**src/rtl/mem_arbiter_if.sv**
```systemverilog
`default_nettype none
// ============================================================================
// Module      : mem_arbiter_if
// Description : Cache-side memory request/response channel; master = requester.
// Revision    : 1.0
// ============================================================================
interface mem_arbiter_if #(
    parameter int MEM_ADDR_BITS = 28,
    parameter int DATA_BITS     = 128
);
    logic                     mem_req_val;
    logic                     mem_req_rdy;
    logic [MEM_ADDR_BITS-1:0] mem_req_addr;
    logic                     mem_req_rw;
    logic                     mem_req_data_valid;
    logic                     mem_req_data_ready;
    logic [DATA_BITS-1:0]     mem_req_data_bits;
    logic [DATA_BITS/8-1:0]   mem_req_data_mask;
    logic [1:0]               mem_req_data_offset;
    logic                     mem_resp_val;
    logic                     mem_resp_nack;
    logic [DATA_BITS-1:0]     mem_resp_data;

    modport master (
        output mem_req_val, mem_req_addr, mem_req_rw, mem_req_data_valid,
               mem_req_data_bits, mem_req_data_mask, mem_req_data_offset,
        input  mem_req_rdy, mem_req_data_ready, mem_resp_val, mem_resp_nack,
               mem_resp_data
    );

    modport slave (
        input  mem_req_val, mem_req_addr, mem_req_rw, mem_req_data_valid,
               mem_req_data_bits, mem_req_data_mask, mem_req_data_offset,
        output mem_req_rdy, mem_req_data_ready, mem_resp_val, mem_resp_nack,
               mem_resp_data
    );
endinterface
`default_nettype wire

```
**src/rtl/mem_arbiter.sv**
```systemverilog
`default_nettype none
// ============================================================================
// Module      : mem_arbiter
// Description : Two-port icache/dcache arbiter for one memory channel; grant
//               held for a whole transaction. MEM_ARB_RR_EN selects round-robin
//               tie-break, otherwise port 1 wins ties.
// Revision    : 1.0
// ============================================================================
module mem_arbiter #(
    parameter int MEM_ADDR_BITS = 28,
    parameter int DATA_BITS     = 128,
    parameter int REFILL_CYCLES = 4
) (
    input  wire logic     clk,
    input  wire logic     reset,
    mem_arbiter_if.slave  c0,
    mem_arbiter_if.slave  c1,
    mem_arbiter_if.master mem
);
    localparam int                 c_CNT_W     = (REFILL_CYCLES > 1) ? $clog2(REFILL_CYCLES) : 1;
    localparam logic [c_CNT_W-1:0] c_LAST_BEAT = c_CNT_W'(REFILL_CYCLES - 1);

    typedef enum logic [1:0] {
        S_IDLE  = 2'd0,
        S_REQ   = 2'd1,
        S_WDATA = 2'd2,
        S_RESP  = 2'd3
    } state_t;

    state_t               r_state, w_state_nxt;
    logic                 r_grant, w_grant_nxt;
    logic [c_CNT_W-1:0]   r_beat_cnt, w_beat_cnt_nxt;
    logic                 r_is_wr, w_is_wr_nxt;
`ifdef MEM_ARB_RR_EN
    logic                 r_rr_last;
`endif

    logic                     w_own_val;
    logic [MEM_ADDR_BITS-1:0] w_own_addr;
    logic                     w_own_rw;
    logic                     w_own_dv;
    logic [DATA_BITS-1:0]     w_own_bits;
    logic [DATA_BITS/8-1:0]   w_own_mask;
    logic [1:0]               w_own_offset;

    assign w_own_val    = r_grant ? c1.mem_req_val         : c0.mem_req_val;
    assign w_own_addr   = r_grant ? c1.mem_req_addr        : c0.mem_req_addr;
    assign w_own_rw     = r_grant ? c1.mem_req_rw          : c0.mem_req_rw;
    assign w_own_dv     = r_grant ? c1.mem_req_data_valid  : c0.mem_req_data_valid;
    assign w_own_bits   = r_grant ? c1.mem_req_data_bits   : c0.mem_req_data_bits;
    assign w_own_mask   = r_grant ? c1.mem_req_data_mask   : c0.mem_req_data_mask;
    assign w_own_offset = r_grant ? c1.mem_req_data_offset : c0.mem_req_data_offset;

    logic w_fwd, w_resp_phase, w_req_hs, w_wd_hs, w_pick, w_done;

    // Outputs are gated by reset so nothing leaks while the state register is stale.
    assign w_fwd        = !reset && (r_state == S_REQ || r_state == S_WDATA);
    assign w_resp_phase = !reset && (r_state == S_RESP);
    assign w_req_hs     = w_own_val && mem.mem_req_rdy;
    assign w_wd_hs      = w_own_dv && mem.mem_req_data_ready;
    assign w_done       = (r_state != S_IDLE) && (w_state_nxt == S_IDLE);

`ifdef MEM_ARB_RR_EN
    assign w_pick = (c0.mem_req_val && c1.mem_req_val) ? ~r_rr_last : c1.mem_req_val;
`else
    assign w_pick = c1.mem_req_val;
`endif

    always_comb begin
        mem.mem_req_val         = 1'b0;
        mem.mem_req_addr        = '0;
        mem.mem_req_rw          = 1'b0;
        mem.mem_req_data_valid  = 1'b0;
        mem.mem_req_data_bits   = '0;
        mem.mem_req_data_mask   = '0;
        mem.mem_req_data_offset = '0;
        c0.mem_req_rdy          = 1'b0;
        c0.mem_req_data_ready   = 1'b0;
        c0.mem_resp_val         = 1'b0;
        c0.mem_resp_nack        = 1'b0;
        c1.mem_req_rdy          = 1'b0;
        c1.mem_req_data_ready   = 1'b0;
        c1.mem_resp_val         = 1'b0;
        c1.mem_resp_nack        = 1'b0;
        c0.mem_resp_data        = reset ? '0 : mem.mem_resp_data;
        c1.mem_resp_data        = reset ? '0 : mem.mem_resp_data;
        if (w_fwd) begin
            mem.mem_req_val         = w_own_val;
            mem.mem_req_addr        = w_own_addr;
            mem.mem_req_rw          = w_own_rw;
            mem.mem_req_data_valid  = w_own_dv;
            mem.mem_req_data_bits   = w_own_bits;
            mem.mem_req_data_mask   = w_own_mask;
            mem.mem_req_data_offset = w_own_offset;
            if (r_grant) begin
                c1.mem_req_rdy        = mem.mem_req_rdy;
                c1.mem_req_data_ready = mem.mem_req_data_ready;
            end else begin
                c0.mem_req_rdy        = mem.mem_req_rdy;
                c0.mem_req_data_ready = mem.mem_req_data_ready;
            end
        end
        if (w_resp_phase) begin
            if (r_grant) begin
                c1.mem_resp_val  = mem.mem_resp_val;
                c1.mem_resp_nack = mem.mem_resp_nack;
            end else begin
                c0.mem_resp_val  = mem.mem_resp_val;
                c0.mem_resp_nack = mem.mem_resp_nack;
            end
        end
    end

    always_comb begin
        w_state_nxt    = r_state;
        w_grant_nxt    = r_grant;
        w_beat_cnt_nxt = r_beat_cnt;
        w_is_wr_nxt    = r_is_wr;
        case (r_state)
            S_IDLE: begin
                if (c0.mem_req_val || c1.mem_req_val) begin
                    w_grant_nxt = w_pick;
                    w_state_nxt = S_REQ;
                end
            end
            S_REQ: begin
                if (w_req_hs) begin
                    w_is_wr_nxt = w_own_rw;
                    if (!w_own_rw) begin
                        w_beat_cnt_nxt = '0;
                        w_state_nxt    = S_RESP;
                    end else if (w_wd_hs) begin
                        w_state_nxt = S_IDLE;
                    end else begin
                        w_state_nxt = S_WDATA;
                    end
                end
            end
            S_WDATA: begin
                if (w_wd_hs) begin
                    w_state_nxt = S_IDLE;
                end
            end
            S_RESP: begin
                // A nack keeps the grant so the owner's retry is served before anyone else.
                if (mem.mem_resp_nack) begin
                    w_state_nxt = S_REQ;
                end else if (mem.mem_resp_val && !r_is_wr) begin
                    w_beat_cnt_nxt = (r_beat_cnt == c_LAST_BEAT) ? '0 : r_beat_cnt + 1'b1;
                    if (r_beat_cnt == c_LAST_BEAT) begin
                        w_state_nxt = S_IDLE;
                    end
                end
            end
            default: w_state_nxt = S_IDLE;
        endcase
    end

    always_ff @(posedge clk) begin
        if (reset) begin
            r_state    <= S_IDLE;
            r_grant    <= 1'b0;
            r_beat_cnt <= '0;
            r_is_wr    <= 1'b0;
        end else begin
            r_state    <= w_state_nxt;
            r_grant    <= w_grant_nxt;
            r_beat_cnt <= w_beat_cnt_nxt;
            r_is_wr    <= w_is_wr_nxt;
        end
    end

`ifdef MEM_ARB_RR_EN
    always_ff @(posedge clk) begin
        if (reset) begin
            r_rr_last <= 1'b1;
        end else if (w_done) begin
            r_rr_last <= r_grant;
        end
    end
`else
    logic w_unused_done;
    assign w_unused_done = w_done;
`endif

endmodule
`default_nettype wire

```
**src/flat_wrapper.sv**
```systemverilog
// flat-port wrapper written by rule: the top's interface ports become plain ports
module mem_arbiter_flat 
#(
    parameter int MEM_ADDR_BITS = 28,
    parameter int DATA_BITS     = 128,
    parameter int REFILL_CYCLES = 4
)
  (clk, reset, c0_mem_req_val, c0_mem_req_addr, c0_mem_req_rw, c0_mem_req_data_valid, c0_mem_req_data_bits, c0_mem_req_data_mask, c0_mem_req_data_offset, c0_mem_req_rdy, c0_mem_req_data_ready, c0_mem_resp_val, c0_mem_resp_nack, c0_mem_resp_data, c1_mem_req_val, c1_mem_req_addr, c1_mem_req_rw, c1_mem_req_data_valid, c1_mem_req_data_bits, c1_mem_req_data_mask, c1_mem_req_data_offset, c1_mem_req_rdy, c1_mem_req_data_ready, c1_mem_resp_val, c1_mem_resp_nack, c1_mem_resp_data, mem_mem_req_val, mem_mem_req_addr, mem_mem_req_rw, mem_mem_req_data_valid, mem_mem_req_data_bits, mem_mem_req_data_mask, mem_mem_req_data_offset, mem_mem_req_rdy, mem_mem_req_data_ready, mem_mem_resp_val, mem_mem_resp_nack, mem_mem_resp_data);
  mem_arbiter_if #(.MEM_ADDR_BITS(MEM_ADDR_BITS), .DATA_BITS(DATA_BITS)) c0_i ();
  mem_arbiter_if #(.MEM_ADDR_BITS(MEM_ADDR_BITS), .DATA_BITS(DATA_BITS)) c1_i ();
  mem_arbiter_if #(.MEM_ADDR_BITS(MEM_ADDR_BITS), .DATA_BITS(DATA_BITS)) mem_i ();
  input  wire logic clk;
  input  wire logic reset;
  input wire logic [$bits(c0_i.mem_req_val)-1:0] c0_mem_req_val;
  input wire logic [$bits(c0_i.mem_req_addr)-1:0] c0_mem_req_addr;
  input wire logic [$bits(c0_i.mem_req_rw)-1:0] c0_mem_req_rw;
  input wire logic [$bits(c0_i.mem_req_data_valid)-1:0] c0_mem_req_data_valid;
  input wire logic [$bits(c0_i.mem_req_data_bits)-1:0] c0_mem_req_data_bits;
  input wire logic [$bits(c0_i.mem_req_data_mask)-1:0] c0_mem_req_data_mask;
  input wire logic [$bits(c0_i.mem_req_data_offset)-1:0] c0_mem_req_data_offset;
  output wire logic [$bits(c0_i.mem_req_rdy)-1:0] c0_mem_req_rdy;
  output wire logic [$bits(c0_i.mem_req_data_ready)-1:0] c0_mem_req_data_ready;
  output wire logic [$bits(c0_i.mem_resp_val)-1:0] c0_mem_resp_val;
  output wire logic [$bits(c0_i.mem_resp_nack)-1:0] c0_mem_resp_nack;
  output wire logic [$bits(c0_i.mem_resp_data)-1:0] c0_mem_resp_data;
  input wire logic [$bits(c1_i.mem_req_val)-1:0] c1_mem_req_val;
  input wire logic [$bits(c1_i.mem_req_addr)-1:0] c1_mem_req_addr;
  input wire logic [$bits(c1_i.mem_req_rw)-1:0] c1_mem_req_rw;
  input wire logic [$bits(c1_i.mem_req_data_valid)-1:0] c1_mem_req_data_valid;
  input wire logic [$bits(c1_i.mem_req_data_bits)-1:0] c1_mem_req_data_bits;
  input wire logic [$bits(c1_i.mem_req_data_mask)-1:0] c1_mem_req_data_mask;
  input wire logic [$bits(c1_i.mem_req_data_offset)-1:0] c1_mem_req_data_offset;
  output wire logic [$bits(c1_i.mem_req_rdy)-1:0] c1_mem_req_rdy;
  output wire logic [$bits(c1_i.mem_req_data_ready)-1:0] c1_mem_req_data_ready;
  output wire logic [$bits(c1_i.mem_resp_val)-1:0] c1_mem_resp_val;
  output wire logic [$bits(c1_i.mem_resp_nack)-1:0] c1_mem_resp_nack;
  output wire logic [$bits(c1_i.mem_resp_data)-1:0] c1_mem_resp_data;
  output wire logic [$bits(mem_i.mem_req_val)-1:0] mem_mem_req_val;
  output wire logic [$bits(mem_i.mem_req_addr)-1:0] mem_mem_req_addr;
  output wire logic [$bits(mem_i.mem_req_rw)-1:0] mem_mem_req_rw;
  output wire logic [$bits(mem_i.mem_req_data_valid)-1:0] mem_mem_req_data_valid;
  output wire logic [$bits(mem_i.mem_req_data_bits)-1:0] mem_mem_req_data_bits;
  output wire logic [$bits(mem_i.mem_req_data_mask)-1:0] mem_mem_req_data_mask;
  output wire logic [$bits(mem_i.mem_req_data_offset)-1:0] mem_mem_req_data_offset;
  input wire logic [$bits(mem_i.mem_req_rdy)-1:0] mem_mem_req_rdy;
  input wire logic [$bits(mem_i.mem_req_data_ready)-1:0] mem_mem_req_data_ready;
  input wire logic [$bits(mem_i.mem_resp_val)-1:0] mem_mem_resp_val;
  input wire logic [$bits(mem_i.mem_resp_nack)-1:0] mem_mem_resp_nack;
  input wire logic [$bits(mem_i.mem_resp_data)-1:0] mem_mem_resp_data;
  assign c0_i.mem_req_val = c0_mem_req_val;
  assign c0_i.mem_req_addr = c0_mem_req_addr;
  assign c0_i.mem_req_rw = c0_mem_req_rw;
  assign c0_i.mem_req_data_valid = c0_mem_req_data_valid;
  assign c0_i.mem_req_data_bits = c0_mem_req_data_bits;
  assign c0_i.mem_req_data_mask = c0_mem_req_data_mask;
  assign c0_i.mem_req_data_offset = c0_mem_req_data_offset;
  assign c0_mem_req_rdy = c0_i.mem_req_rdy;
  assign c0_mem_req_data_ready = c0_i.mem_req_data_ready;
  assign c0_mem_resp_val = c0_i.mem_resp_val;
  assign c0_mem_resp_nack = c0_i.mem_resp_nack;
  assign c0_mem_resp_data = c0_i.mem_resp_data;
  assign c1_i.mem_req_val = c1_mem_req_val;
  assign c1_i.mem_req_addr = c1_mem_req_addr;
  assign c1_i.mem_req_rw = c1_mem_req_rw;
  assign c1_i.mem_req_data_valid = c1_mem_req_data_valid;
  assign c1_i.mem_req_data_bits = c1_mem_req_data_bits;
  assign c1_i.mem_req_data_mask = c1_mem_req_data_mask;
  assign c1_i.mem_req_data_offset = c1_mem_req_data_offset;
  assign c1_mem_req_rdy = c1_i.mem_req_rdy;
  assign c1_mem_req_data_ready = c1_i.mem_req_data_ready;
  assign c1_mem_resp_val = c1_i.mem_resp_val;
  assign c1_mem_resp_nack = c1_i.mem_resp_nack;
  assign c1_mem_resp_data = c1_i.mem_resp_data;
  assign mem_mem_req_val = mem_i.mem_req_val;
  assign mem_mem_req_addr = mem_i.mem_req_addr;
  assign mem_mem_req_rw = mem_i.mem_req_rw;
  assign mem_mem_req_data_valid = mem_i.mem_req_data_valid;
  assign mem_mem_req_data_bits = mem_i.mem_req_data_bits;
  assign mem_mem_req_data_mask = mem_i.mem_req_data_mask;
  assign mem_mem_req_data_offset = mem_i.mem_req_data_offset;
  assign mem_i.mem_req_rdy = mem_mem_req_rdy;
  assign mem_i.mem_req_data_ready = mem_mem_req_data_ready;
  assign mem_i.mem_resp_val = mem_mem_resp_val;
  assign mem_i.mem_resp_nack = mem_mem_resp_nack;
  assign mem_i.mem_resp_data = mem_mem_resp_data;
  mem_arbiter #(.MEM_ADDR_BITS(MEM_ADDR_BITS), .DATA_BITS(DATA_BITS), .REFILL_CYCLES(REFILL_CYCLES)) u_core (.clk(clk), .reset(reset), .c0(c0_i), .c1(c1_i), .mem(mem_i));
endmodule
```
**config.mk**
```make
export PLATFORM = ihp-sg13g2
export DESIGN_NAME = mem_arbiter_flat
export DESIGN_NICKNAME = d
export VERILOG_FILES = /design/src/rtl/mem_arbiter_if.sv /design/src/rtl/mem_arbiter.sv /design/src/flat_wrapper.sv
export SDC_FILE = /design/constraint.sdc
export NUM_CORES = 1
export LEC_CHECK = 0
export BUFFER_PORTS_ARGS = -buffer_cell sg13g2_buf_2
export CAP_MARGIN = 0
export CORE_AREA = 20 20 299 302
export CTS_CLUSTER_DIAMETER = 30
export CTS_CLUSTER_SIZE = 4
export DETAILED_ROUTE_END_ITERATION = 8
export DIE_AREA = 0 0 319 322
export PLACE_DENSITY = 0.34
export SLEW_MARGIN = 10
export SYNTH_ARGS = -nofsm -noshare
export SYNTH_HDL_FRONTEND = slang
export SYNTH_SLANG_ARGS = --single-unit
```
**constraint.sdc**
```tcl
create_clock -name clk -period 1.85 [get_ports clk]
set_clock_uncertainty 0.2 [all_clocks]
set_input_delay 0.2775 -clock clk [delete_from_list [all_inputs] [get_ports clk]]
set_output_delay 0.2775 -clock clk [all_outputs]
set_load 0.02 [all_outputs]
```
# Word level (Yosys, flattened, before mapping)

Cells that the tools add are included.

Add/sub/neg operators: 1
Equality and inequality tests: 12
Mux-type cells: 46
Reductions and logical operators: 15

Operators by type and width:

| kind                  | count |
|---|---|
| $mux W128             | 3 |
| $mux W28              | 2 |
| $mux W16              | 2 |
| $mux W2               | 15 |
| $mux W1               | 22 |
| $reduce_and A5 Y1     | 2 |
| $pmux W2 S4           | 1 |
| $eq A2 B2 Y1 const B  | 3 |
| $ne A2 B1 Y1 const B  | 3 |
| $ne A2 B2 Y1 const B  | 3 |
| $ne A3 B3 Y1 const B  | 2 |
| $logic_and A1 B1 Y1   | 5 |
| $pmux W2 S2           | 1 |
| $reduce_and A2 Y1     | 2 |
| $add A2 B1 Y2 const B | 1 |
| $eq A2 B1 Y1 const B  | 1 |
| $logic_not A1 Y1      | 2 |
| $logic_not A2 Y1      | 1 |
| $logic_or A1 B1 Y1    | 2 |
| $reduce_bool A2 Y1    | 1 |

Bits in registers: 6
Word-level logic and storage cells: 78

# Longest topological paths before layout

Gate-level depths: netlist of the first run.

Word-level depth: 6
Depth in mapped cells: 8
Gate-level depth less buffers: 5

# Worst setup path after synthesis of the first run

OpenSTA, ideal clock, no wires.

Path type: register -> output
From: register u_core.r_state[0]
To: output port mem_mem_req_data_bits[100]
Data arrival time: 929 ps
Slack: 443 ps
Cell stages (with the launch flop): 9
Path through: dfrbpq_1 -> buf_16 -> inv_1 -> nand2_1 -> a21o_1 -> buf_2 -> buf_4 -> buf_4 -> nor2_1

Word-level cells in the longest chain between the ends: 4
Elaborated cells on any way between the ends: 5
Classes of those cells: eq/ne: 2; mux: 1; reduce/logical: 2

Ends and longest elaborated chain:

| what                                                | RTL line           | RTL |
|---|---|---|
| from (decl)                                         | mem_arbiter.sv:30  | `state_t r_state, w_state_nxt;` |
| from (signal assigned)                              | mem_arbiter.sv:166 | `r_state <= w_state_nxt;` |
| $eq A2 B1 Y1 / $eq A2 B2 Y1 (equally long branches) | mem_arbiter.sv:57  | `assign w_fwd = !reset && (r_state == S_REQ \|\| r_state == S_WDATA);` |
| $logic_or A1 B1 Y1 *                                | mem_arbiter.sv:57  |  |
| $logic_and A1 B1 Y1 *                               | mem_arbiter.sv:57  |  |
| $mux W128 *                                         | mem_arbiter.sv:87  | `if (w_fwd) begin` |
| to (decl)                                           | flat_wrapper.sv:42 | `output wire logic [$bits(mem_i.mem_req_data_bits)-1:0] mem_mem_req_data_bits;` |

Every way passes the cells marked *; elsewhere a longest branch is shown, timed or not.

# Worst setup path in the final report of the first run

From: register u_core.r_state[1]
To: output port mem_mem_req_data_bits[78]

Same word-level chain as after synthesis.

==> impl_metrics.py, run 1 <==
metrics = {
    "routing": {
        "wl_per_cell_um": 39.9,
        "via_count": 8741,
        "postRouteAntennaNets": 0,
        "initialDrtViolationCount": 394,
        "finalWirelength_mm": 71.7,
        "firstDrtPassIters": 4,
        "route.detailed.drc": 0,
        "viasPerCell": 4.86,
    },
    "synth": {
        "yosys.area.top_type": "nor2b_1",
        "synth_top_area_frac": 0.336,
        "synth.area.top_cells": "nor2b_1, a21oi_1, nor2_1",
        "synth-xor-area-share": 0,
        "synth_compound_area_frac": 0.209,
        "muxShareOfSynthArea": 0.0112,
        "synth-simple-area-share": 0.530,
        "netlist_instances": 928,
        "synth_area_um2": 8240,
        "synth_ff_type": "dfrbpq_1",
        "synth.yosys.warnings": 1,
        "synthDistinctLibCells": 29,
        "synth_comb_area_leader": "simple AND/OR/NAND/NOR gates",
        "yosysMostFrequentCell": "nor2b_1",
        "ys_seq_area_frac": 0.0357,
        "synth.avg_cell_area_um2": 8.88,
        "yosys-top-cells-count": "nor2b_1, nor2_1, buf_1",
        "synth_seq_cells": 6,
    },
    "grt": {
        "grt_max_degree": 9,
        "grt_usage": 0.0851,
        "grt_pass1_vias": 9087,
        "grt_overflow": 0,
        "antenna_found_initial": 0,
        "grt_pass1_wl_mm": 91.5,
    },
    "timing": {
        "timing.hold.ws_ps": 81.2,
        "setup-violations-final": 0,
        "drv_fanout": 0,
        "min_period_over_period": 0.926,
        "tns_ps": 0,
        "final_hold_viol_count": 0,
        "tightest_slew_ps": 265,
        "fin_crit_ps": 1710,
        "rsz0062_at_grt": "no",
        "slew_headroom": 0.894,
        "fmax_mhz": 584,
        "final_max_slew_viol_count": 0,
    },
    "job": {
        "max_cap_viol_count": 0,
    },
    "final_layout": {
        "stdcell_count": 1798,
        "layout-drive-gt1-share": 0.537,
        "antenna_cells": 0,
        "stdcell_area_um2": 16300,
        "n_fill_cell": 5817,
        "nNetsFinal": 2288,
        "syn_to_final_growth_pct": 97.5,
    },
    "die": {
        "die-area_um2": 103000,
        "core-area_um2": 76800,
        "die_h_um": 322,
        "initial_core_util": 0.107,
        "io_pins": 929,
        "taps": 0,
        "die_w_um": 319,
        "rows": 73,
    },
    "min_path": {
        "whs_path_depth": 2,
        "min_path_type": "flop to flop",
    },
    "place": {
        "numPortBuffers": 928,
        "place_area_um2": 16100,
        "dp_cells": 1795,
        "place_congestion": 0.687,
        "dpl.hpwl_mm": 67.2,
    },
    "clocking": {
        "root_buffer": "buf_16",
        "cts_made_buffers": 3,
        "cts_setup_buffers": 0,
        "clk_pin_slew_ps": 20,
        "clock_sinks": 6,
        "cts_tree": "done",
        "htreeDepth": 1,
        "cts.path.max_buffers": 2,
        "clk_latency_ps": 120,
    },
    "setup_path": {
        "rr_startpoint": "u_core.r_grant",
        "crit_top_cell": "buf_1",
        "slowest_delay_ps": 210,
        "crit_start": "u_core.r_state[1]",
        "worst_ep_arrival_time_ps": 1240,
        "ff2ff_setup_slack_ps": 340,
        "cp_slowest_cell": "dfrbpq_1",
        "crit_chain": "nand2b_1 > a21o_1 > buf_8 > buf_1 > buf_1 > nor2_1 > buf_2",
        "required_ps": 1370,
        "crit_path_start_kind": "flop",
        "reg2regPathDepth": 6,
        "crit_end": "mem_mem_req_data_bits[78]",
        "critPathMaxFanout": 8,
        "crit_type": "flop to primary output",
        "critPathCaptureType": "primary output",
        "r2r-end": "u_core.r_beat_cnt[1]",
    },
    "pwr": {
        "irDropWorstVdd_v": 0.00371,
        "power.density_nw_per_um2": 270,
        "p_leak_nw": 3850,
    },
    "status": {
        "status": "completed",
    },
}
==> through the flow <==
step	power [mW]	util	setup WS, ps
global placement	4.14	0.210	175
floorplan	2.40	-	443
global route	4.74	0.212	4.22
finish	4.39	0.212	136
detailed placement	4.11	0.210	171
CTS	4.42	0.212	21.8
==> layout by cell type, fill, tap and decap left out <==
master	instances
nor2_1	181
buf_2	949
nor2b_2	1
a22oi_1	2
inv_1	7
nand4_1	2
buf_1	108
or3_1	1
a21oi_2	1
tiehi	6
nor4_1	1
buf_16	3
buf_4	5
or2_1	1
a21o_1	3
buf_8	5
and3_1	4
dfrbpq_1	6
nor2b_1	305
nand2b_1	1
nor3_1	3
nand3_1	3
mux2_2	1
nand3b_1	1
mux2_1	4
and2_1	5
nand2_1	7
a21oi_1	177
o21ai_1	5
==> flip-flops by register name, summed over array words and instances, names as in the netlist <==
signal and cells:
u_core.r_beat_cnt 2, u_core.r_state 2, u_core.r_is_wr 1, u_core.r_grant 1
==> how the worst min path moves through the flow <==
stage	endpoint	slack, ps	from
finish	u_core.r_is_wr	80	u_core.r_is_wr
global route	u_core.r_is_wr	110	u_core.r_is_wr
CTS	u_core.r_is_wr	90	u_core.r_is_wr
detailed placement	u_core.r_is_wr	80	u_core.r_is_wr
global placement	u_core.r_is_wr	80	u_core.r_is_wr
floorplan	u_core.r_is_wr	70	u_core.r_is_wr
==> cell type report <==
type                       instances  area, um^2  area share
clock buffer                       3         136     0.00836
inverter                           7        38.1     0.00234
multi-input combinational        709        6190       0.380
sequential                         6         294      0.0181
tie                                6        43.5     0.00267
timing repair buffer            1067        9580       0.589
==> where the power goes <==
| group | internal, mW | switching (mW) | total (mW) |
|---|---|---|---|
| registers | 0.214 | 0.0182 | 0.232 |
| logic | 1.54 | 2.32 | 3.86 |
| clock network | 0.235 | 0.0601 | 0.299 |
==> cells by family after synthesis <==
group,count (synthesis)
AND/OR/NAND/NOR,516
buffers and inverters,212
AO/OA/AOI/OAI,188
flip-flops,6
multiplexers,5
other,1
==> repair_timing <==
| item | CTS | global route |
|---|---|---|
| hold buffers | 0 | 0 |
| resized for setup | 0 | 9 |
| endpoints found under the setup margin | 0 | 38 |
==> critical path, delay by kind of cell (launching register included) <==
kind,cells,cell delay (ps)
and+or+nand+nor,2,250
DFF,1,210
AOI/OAI and AO/OA,1,170
buffers and inverters,4,490
==> metal layers <==
metal,wire length (um),global-route usage,share of wire,vias up
Metal1,-,-,-,4548
Metal2,34300,0.189,0.48,4051
Metal3,35800,0.152,0.50,132
Metal4,1410,0.00230,0.020,10
Metal5,231,0.000961,0.0032,-
(Power assumes the default switching activity.)
==> run 2: changes to the inputs <==
--- a/config.mk
+++ b/config.mk
@@ -7,11 +7,11 @@
 export LEC_CHECK = 0
 export BUFFER_PORTS_ARGS = -buffer_cell sg13g2_buf_2
 export CAP_MARGIN = 0
-export CORE_AREA = 20 20 299 302
+export CORE_AREA = 18 18 303 306
 export CTS_CLUSTER_DIAMETER = 30
 export CTS_CLUSTER_SIZE = 4
 export DETAILED_ROUTE_END_ITERATION = 8
-export DIE_AREA = 0 0 319 322
+export DIE_AREA = 0 0 321 324
 export PLACE_DENSITY = 0.34
 export SLEW_MARGIN = 10
 export SYNTH_ARGS = -nofsm -noshare
==> constraint.sdc (replaced) <==
create_clock -name clk -period 1.4 [get_ports clk]
set_clock_uncertainty 0.2 [all_clocks]
set_input_delay 0.21 -clock clk [delete_from_list [all_inputs] [get_ports clk]]
set_output_delay 0.21 -clock clk [all_outputs]
set_load 0.02 [all_outputs]
==> run 2 against run 1 <==
Compared with the run above:
- the run now ends with setup timing unresolved
- hold slack improved by 2.3 ps
- cell count rose by 4.3%
- via count rose by 3.8%
- sequential share of layout area fell by 0.43 points
- non-clock buffer count rose by 78
- global-route usage fell by 0.21 points
- combinational power rose by 130%
- largest cell class unchanged
- highest routed layer unchanged
==> impl_metrics.py, run 2 (same netlist as run 1, synthesis figures left out) <==
metrics = {
    "routing": {
        "postRouteAntennaNets": 0,
        "wl_per_cell_um": 38.5,
        "initialDrtViolationCount": 548,
        "viasPerCell": 4.84,
        "route.detailed.drc": 0,
        "via_count": 9077,
        "firstDrtPassIters": 5,
        "finalWirelength_mm": 72.2,
    },
    "setup_path": {
        "required_ps": 990,
        "critPathMaxFanout": 6,
        "worst_ep_arrival_time_ps": 1110,
        "r2r-end": "u_core.r_state[0]",
        "crit_end": "mem_mem_req_data_bits[112]",
        "crit_start": "u_core.r_state[1]",
        "critPathCaptureType": "primary output",
        "reg2regPathDepth": 10,
        "crit_path_start_kind": "flop",
        "rr_startpoint": "u_core.r_grant",
        "ff2ff_setup_slack_ps": -70,
        "crit_type": "flop to primary output",
    },
    "timing": {
        "fmax_mhz": 660,
        "drv_fanout": 0,
        "rsz0062_at_grt": "yes",
        "timing.hold.ws_ps": 83.5,
        "tns_ps": -10080,
        "final_max_slew_viol_count": 0,
        "fin_ws_ps": -116,
        "tightest_slew_ps": 241,
        "setup-violations-final": 155,
        "min_period_over_period": 1.08,
        "fin_crit_ps": 1520,
        "final_hold_viol_count": 0,
        "slew_headroom": 0.904,
    },
    "grt": {
        "grt_usage": 0.0831,
        "antenna_found_initial": 2,
        "grt_pass1_vias": 9299,
        "grt_max_degree": 9,
        "grt_overflow": 0,
        "grt_pass1_wl_mm": 91.5,
    },
    "pwr": {
        "total_power_mw": 9.48,
        "p_int_mw": 5.48,
        "combinationalPowerShare": 0.925,
        "switchingPower_mw": 3.99,
        "p_seq_frac": 0.033,
        "irDropWorstVdd_v": 0.00836,
        "p_leak_nw": 3900,
        "power_frac_clock": 0.042,
        "power.density_nw_per_um2": 434,
        "p_sw_frac": 0.421,
    },
    "place": {
        "numPortBuffers": 928,
        "place_area_um2": 17100,
        "dp_cells": 1839,
        "place_ws_ps": -312,
        "place_congestion": 0.631,
        "dpl.hpwl_mm": 65.8,
    },
    "clocking": {
        "htreeDepth": 1,
        "cts_tree": "done",
        "root_buffer": "buf_16",
        "clk_pin_slew_ps": 20,
        "cts_hold_buf": 0,
        "cts_made_buffers": 3,
        "clk_latency_ps": 120,
        "clock_sinks": 6,
        "cts.path.max_buffers": 2,
    },
    "final_layout": {
        "final_util": 0.271,
        "final_common_cell": "buf_2",
        "top_regs": "u_core.r_beat_cnt x2, u_core.r_state x2",
        "stdcell_area_um2": 21800,
        "layout-drive-gt1-share": 0.716,
        "stdcell_count": 1876,
        "layout_common_cells": "buf_2, nor2b_1, buf_8",
        "nNetsFinal": 2366,
        "syn_to_final_growth_pct": 165,
        "antenna_cells": 0,
    },
    "die": {
        "die-area_um2": 104000,
        "io_pins": 929,
        "initial_core_util": 0.102,
        "rows": 75,
        "die_h_um": 324,
        "die_w_um": 321,
        "taps": 0,
        "core-area_um2": 80700,
    },
    "job": {
        "max_cap_viol_count": 0,
    },
    "min_path": {
        "whs_path_depth": 2,
        "min_path_type": "flop to flop",
    },
    "status": {
        "violations": "setup timing",
        "status": "finished, violations left",
    },
}
run 2: per-layer routing:
layer / routed length (um) / GRT usage / vias up / part of all wire
Metal3: 34000 / 0.141 / 178 / 0.47
Metal1: - / - / 4703 / -
Metal4: 1740 / 0.00363 / 4 / 0.024
Metal2: 36400 / 0.192 / 4192 / 0.50
Metal5: 36 / 0 / - / 0.00050
run 2: worst max-delay path, cell delays in order (launching register included):
cell and delay, ps:
dfrbpq_2 180, nand2b_1 90, a21o_1 150, buf_8 110, buf_8 90, buf_2 90, buf_8 80, nor2_1 70
buf_2 120
run 2: how the worst min path moves through the flow:
stage                           endpoint  slack (ps)            from
final                     u_core.r_is_wr          80  u_core.r_is_wr
after global routing      u_core.r_is_wr         100  u_core.r_is_wr
after CTS                 u_core.r_is_wr          90  u_core.r_is_wr
after detailed placement  u_core.r_is_wr          80  u_core.r_is_wr
after global placement    u_core.r_is_wr          80  u_core.r_is_wr
after floorplan           u_core.r_is_wr          70  u_core.r_is_wr
run 2: power by group through the flow:
stage               Combinational [mW]  Sequential [mW]  Clock (mW)
floorplan                         2.88            0.301           0
global placement                  5.76            0.307           0
detailed placement                5.74            0.308           0
CTS                               7.29            0.319       0.397
global route                      9.27            0.322       0.406
finish                            8.77            0.316       0.396
run 2: timing repair:
item	4_1_cts	5_1_grt
setup buffers	14	25
pin swaps	52	78
setup endpoints to repair	241	357
resized for setup	289	295
run 2: final cells by class:
class                           count  area [um^2]
Clock buffer                        3          136
Timing Repair Buffer             1145        14100
Multi-Input combinational cell    709         7180
Fill cell                        5784        58900
Tie cell                            6         43.5
Inverter                            7         39.9
Sequential cell                     6          299
==> run 3: changes to the inputs <==
--- a/config.mk
+++ b/config.mk
@@ -17,3 +17,4 @@
 export SYNTH_ARGS = -nofsm -noshare
 export SYNTH_HDL_FRONTEND = slang
 export SYNTH_SLANG_ARGS = --single-unit
+export TNS_END_PERCENT = 50
==> run 3 against run 2 <==
Compared with the run above:
- the run still ends with setup timing unresolved
- sequential power hardly changed
- routed wire length is 0.83% lower
- die area stayed put
- largest power group unchanged
==> impl_metrics.py, run 3 (same netlist as run 1, synthesis figures left out) <==
metrics = {
    "final_layout": {
        "layout_common_cells": "buf_2, nor2b_1, a21oi_1",
        "top_regs": "u_core.r_beat_cnt x2, u_core.r_state x2",
        "n_fill_cell": 5855,
        "final_util": 0.257,
        "nNetsFinal": 2361,
        "layout-drive-gt1-share": 0.669,
        "antenna_cells": 0,
        "stdcell_area_um2": 20700,
        "stdcell_count": 1871,
        "syn_to_final_growth_pct": 151,
        "final_common_cell": "buf_2",
    },
    "place": {
        "dp_cells": 1839,
        "place_congestion": 0.631,
        "place_ws_ps": -312,
        "dpl.hpwl_mm": 65.8,
        "place_area_um2": 17100,
        "numPortBuffers": 928,
    },
    "timing": {
        "tightest_slew_ps": 269,
        "drv_fanout": 0,
        "fmax_mhz": 664,
        "fin_crit_ps": 1500,
        "fin_ws_ps": -105,
        "tns_ps": -9980,
        "min_period_over_period": 1.07,
        "slew_headroom": 0.893,
        "rsz0062_at_grt": "yes",
        "final_max_slew_viol_count": 0,
        "final_hold_viol_count": 0,
        "setup-violations-final": 163,
        "timing.hold.ws_ps": 82.9,
    },
    "routing": {
        "firstDrtPassIters": 5,
        "finalWirelength_mm": 71.6,
        "viasPerCell": 4.83,
        "wl_per_cell_um": 38.3,
        "initialDrtViolationCount": 530,
        "route.detailed.drc": 0,
        "postRouteAntennaNets": 0,
        "via_count": 9028,
    },
    "die": {
        "initial_core_util": 0.102,
        "core-area_um2": 80700,
        "taps": 0,
        "rows": 75,
        "die-area_um2": 104000,
        "io_pins": 929,
        "die_w_um": 321,
        "die_h_um": 324,
    },
    "grt": {
        "grt_max_degree": 9,
        "grt_overflow": 0,
        "antenna_found_initial": 2,
        "grt_pass1_vias": 9271,
        "grt_usage": 0.0829,
        "grt_pass1_wl_mm": 91.2,
    },
    "clocking": {
        "clock_sinks": 6,
        "cts_hold_buf": 0,
        "clk_latency_ps": 120,
        "cts_tree": "done",
        "cts.path.max_buffers": 2,
        "root_buffer": "buf_16",
        "cts_made_buffers": 3,
        "clk_pin_slew_ps": 20,
        "htreeDepth": 1,
    },
    "pwr": {
        "p_leak_nw": 3940,
        "power.density_nw_per_um2": 427,
        "irDropWorstVdd_v": 0.00657,
        "total_power_mw": 8.86,
    },
    "setup_path": {
        "slowest_delay_ps": 180,
        "crit_path_start_kind": "flop",
        "worst_ep_arrival_time_ps": 1090,
        "critPathCaptureType": "primary output",
        "crit_chain": "nand2b_1 > a21o_1 > buf_8 > buf_8 > buf_2 > buf_8 > nor2_1 > buf_2",
        "cp_slowest_cell": "dfrbpq_2",
        "critPathMaxFanout": 6,
        "r2r-end": "u_core.r_beat_cnt[1]",
        "crit_buf_inv": 5,
        "crit_family": "buffers and inverters",
        "crit_top_cell": "buf_8",
        "crit_start": "u_core.r_state[1]",
        "reg2regPathDepth": 7,
        "required_ps": 990,
        "crit_type": "flop to primary output",
        "ff2ff_setup_slack_ps": 10,
        "rr_startpoint": "u_core.r_grant",
    },
    "min_path": {
        "min_path_type": "flop to flop",
        "whs_path_depth": 2,
        "min_to": "u_core.r_is_wr",
        "hp-start": "u_core.r_is_wr",
    },
    "status": {
        "violations": "setup timing",
        "status": "finished, violations left",
    },
    "job": {
        "max_cap_viol_count": 0,
    },
}
[run 3: cell types whose count changed in the layout (fill, tap and decap cells not counted), moves of 6 or more]
| cell | previous run | this run |
|---|---|---|
| a21oi_1 | 144 | 150 |
| a21oi_2 | 34 | 28 |
| buf_16 | 43 | 34 |
| buf_2 | 859 | 896 |
| buf_4 | 24 | 18 |
| buf_8 | 158 | 131 |
| nor2_1 | 70 | 92 |
| nor2_2 | 111 | 89 |
| nor2b_1 | 205 | 263 |
| nor2b_2 | 101 | 43 |
[run 3: how the worst max path moves through the flow]
stage,endpoint,depth (start not counted)
after floorplan,mem_mem_req_data_bits[100],8
after global placement,mem_mem_req_addr[21],7
after detailed placement,mem_mem_req_data_bits[5],8
after CTS,mem_mem_req_data_bits[74],8
after global routing,mem_mem_req_data_bits[22],8
final,mem_mem_req_data_bits[112],8
[run 3: layout make-up]
cell class	instances	area, um^2	area share
sequential	6	299	0.0144
tie	6	43.5	0.00210
timing repair buffer	1140	13400	0.644
clock buffer	3	136	0.00657
inverter	7	39.9	0.00193
multi-input combinational	709	6850	0.331
[run 3: where the power goes]
part           internal, mW  switching (mW)  total, mW
sequential            0.289          0.0265      0.315
clock                 0.311          0.0817      0.396
combinational          4.42            3.73       8.14
[run 3: routing by layer]
metal,GRT usage,wire [um],vias up
Metal5,0,40,-
Metal4,0.00363,2030,6
Metal3,0.141,33900,209
Metal2,0.192,35600,4116
Metal1,-,-,4697
[run 3: timing repair]
action / CTS / global route
pin swaps: 36 / 52
endpoints found under the setup margin: 241 / 361
hold endpoints to repair: 0 / 0
resized for setup: 230 / 200
setup buffers: 10 / 21
[run 3: worst min-delay path, stage by stage (launching register included)]
cell and delay, ps:
dfrbpq_1 170, inv_1 30, a21oi_1 50
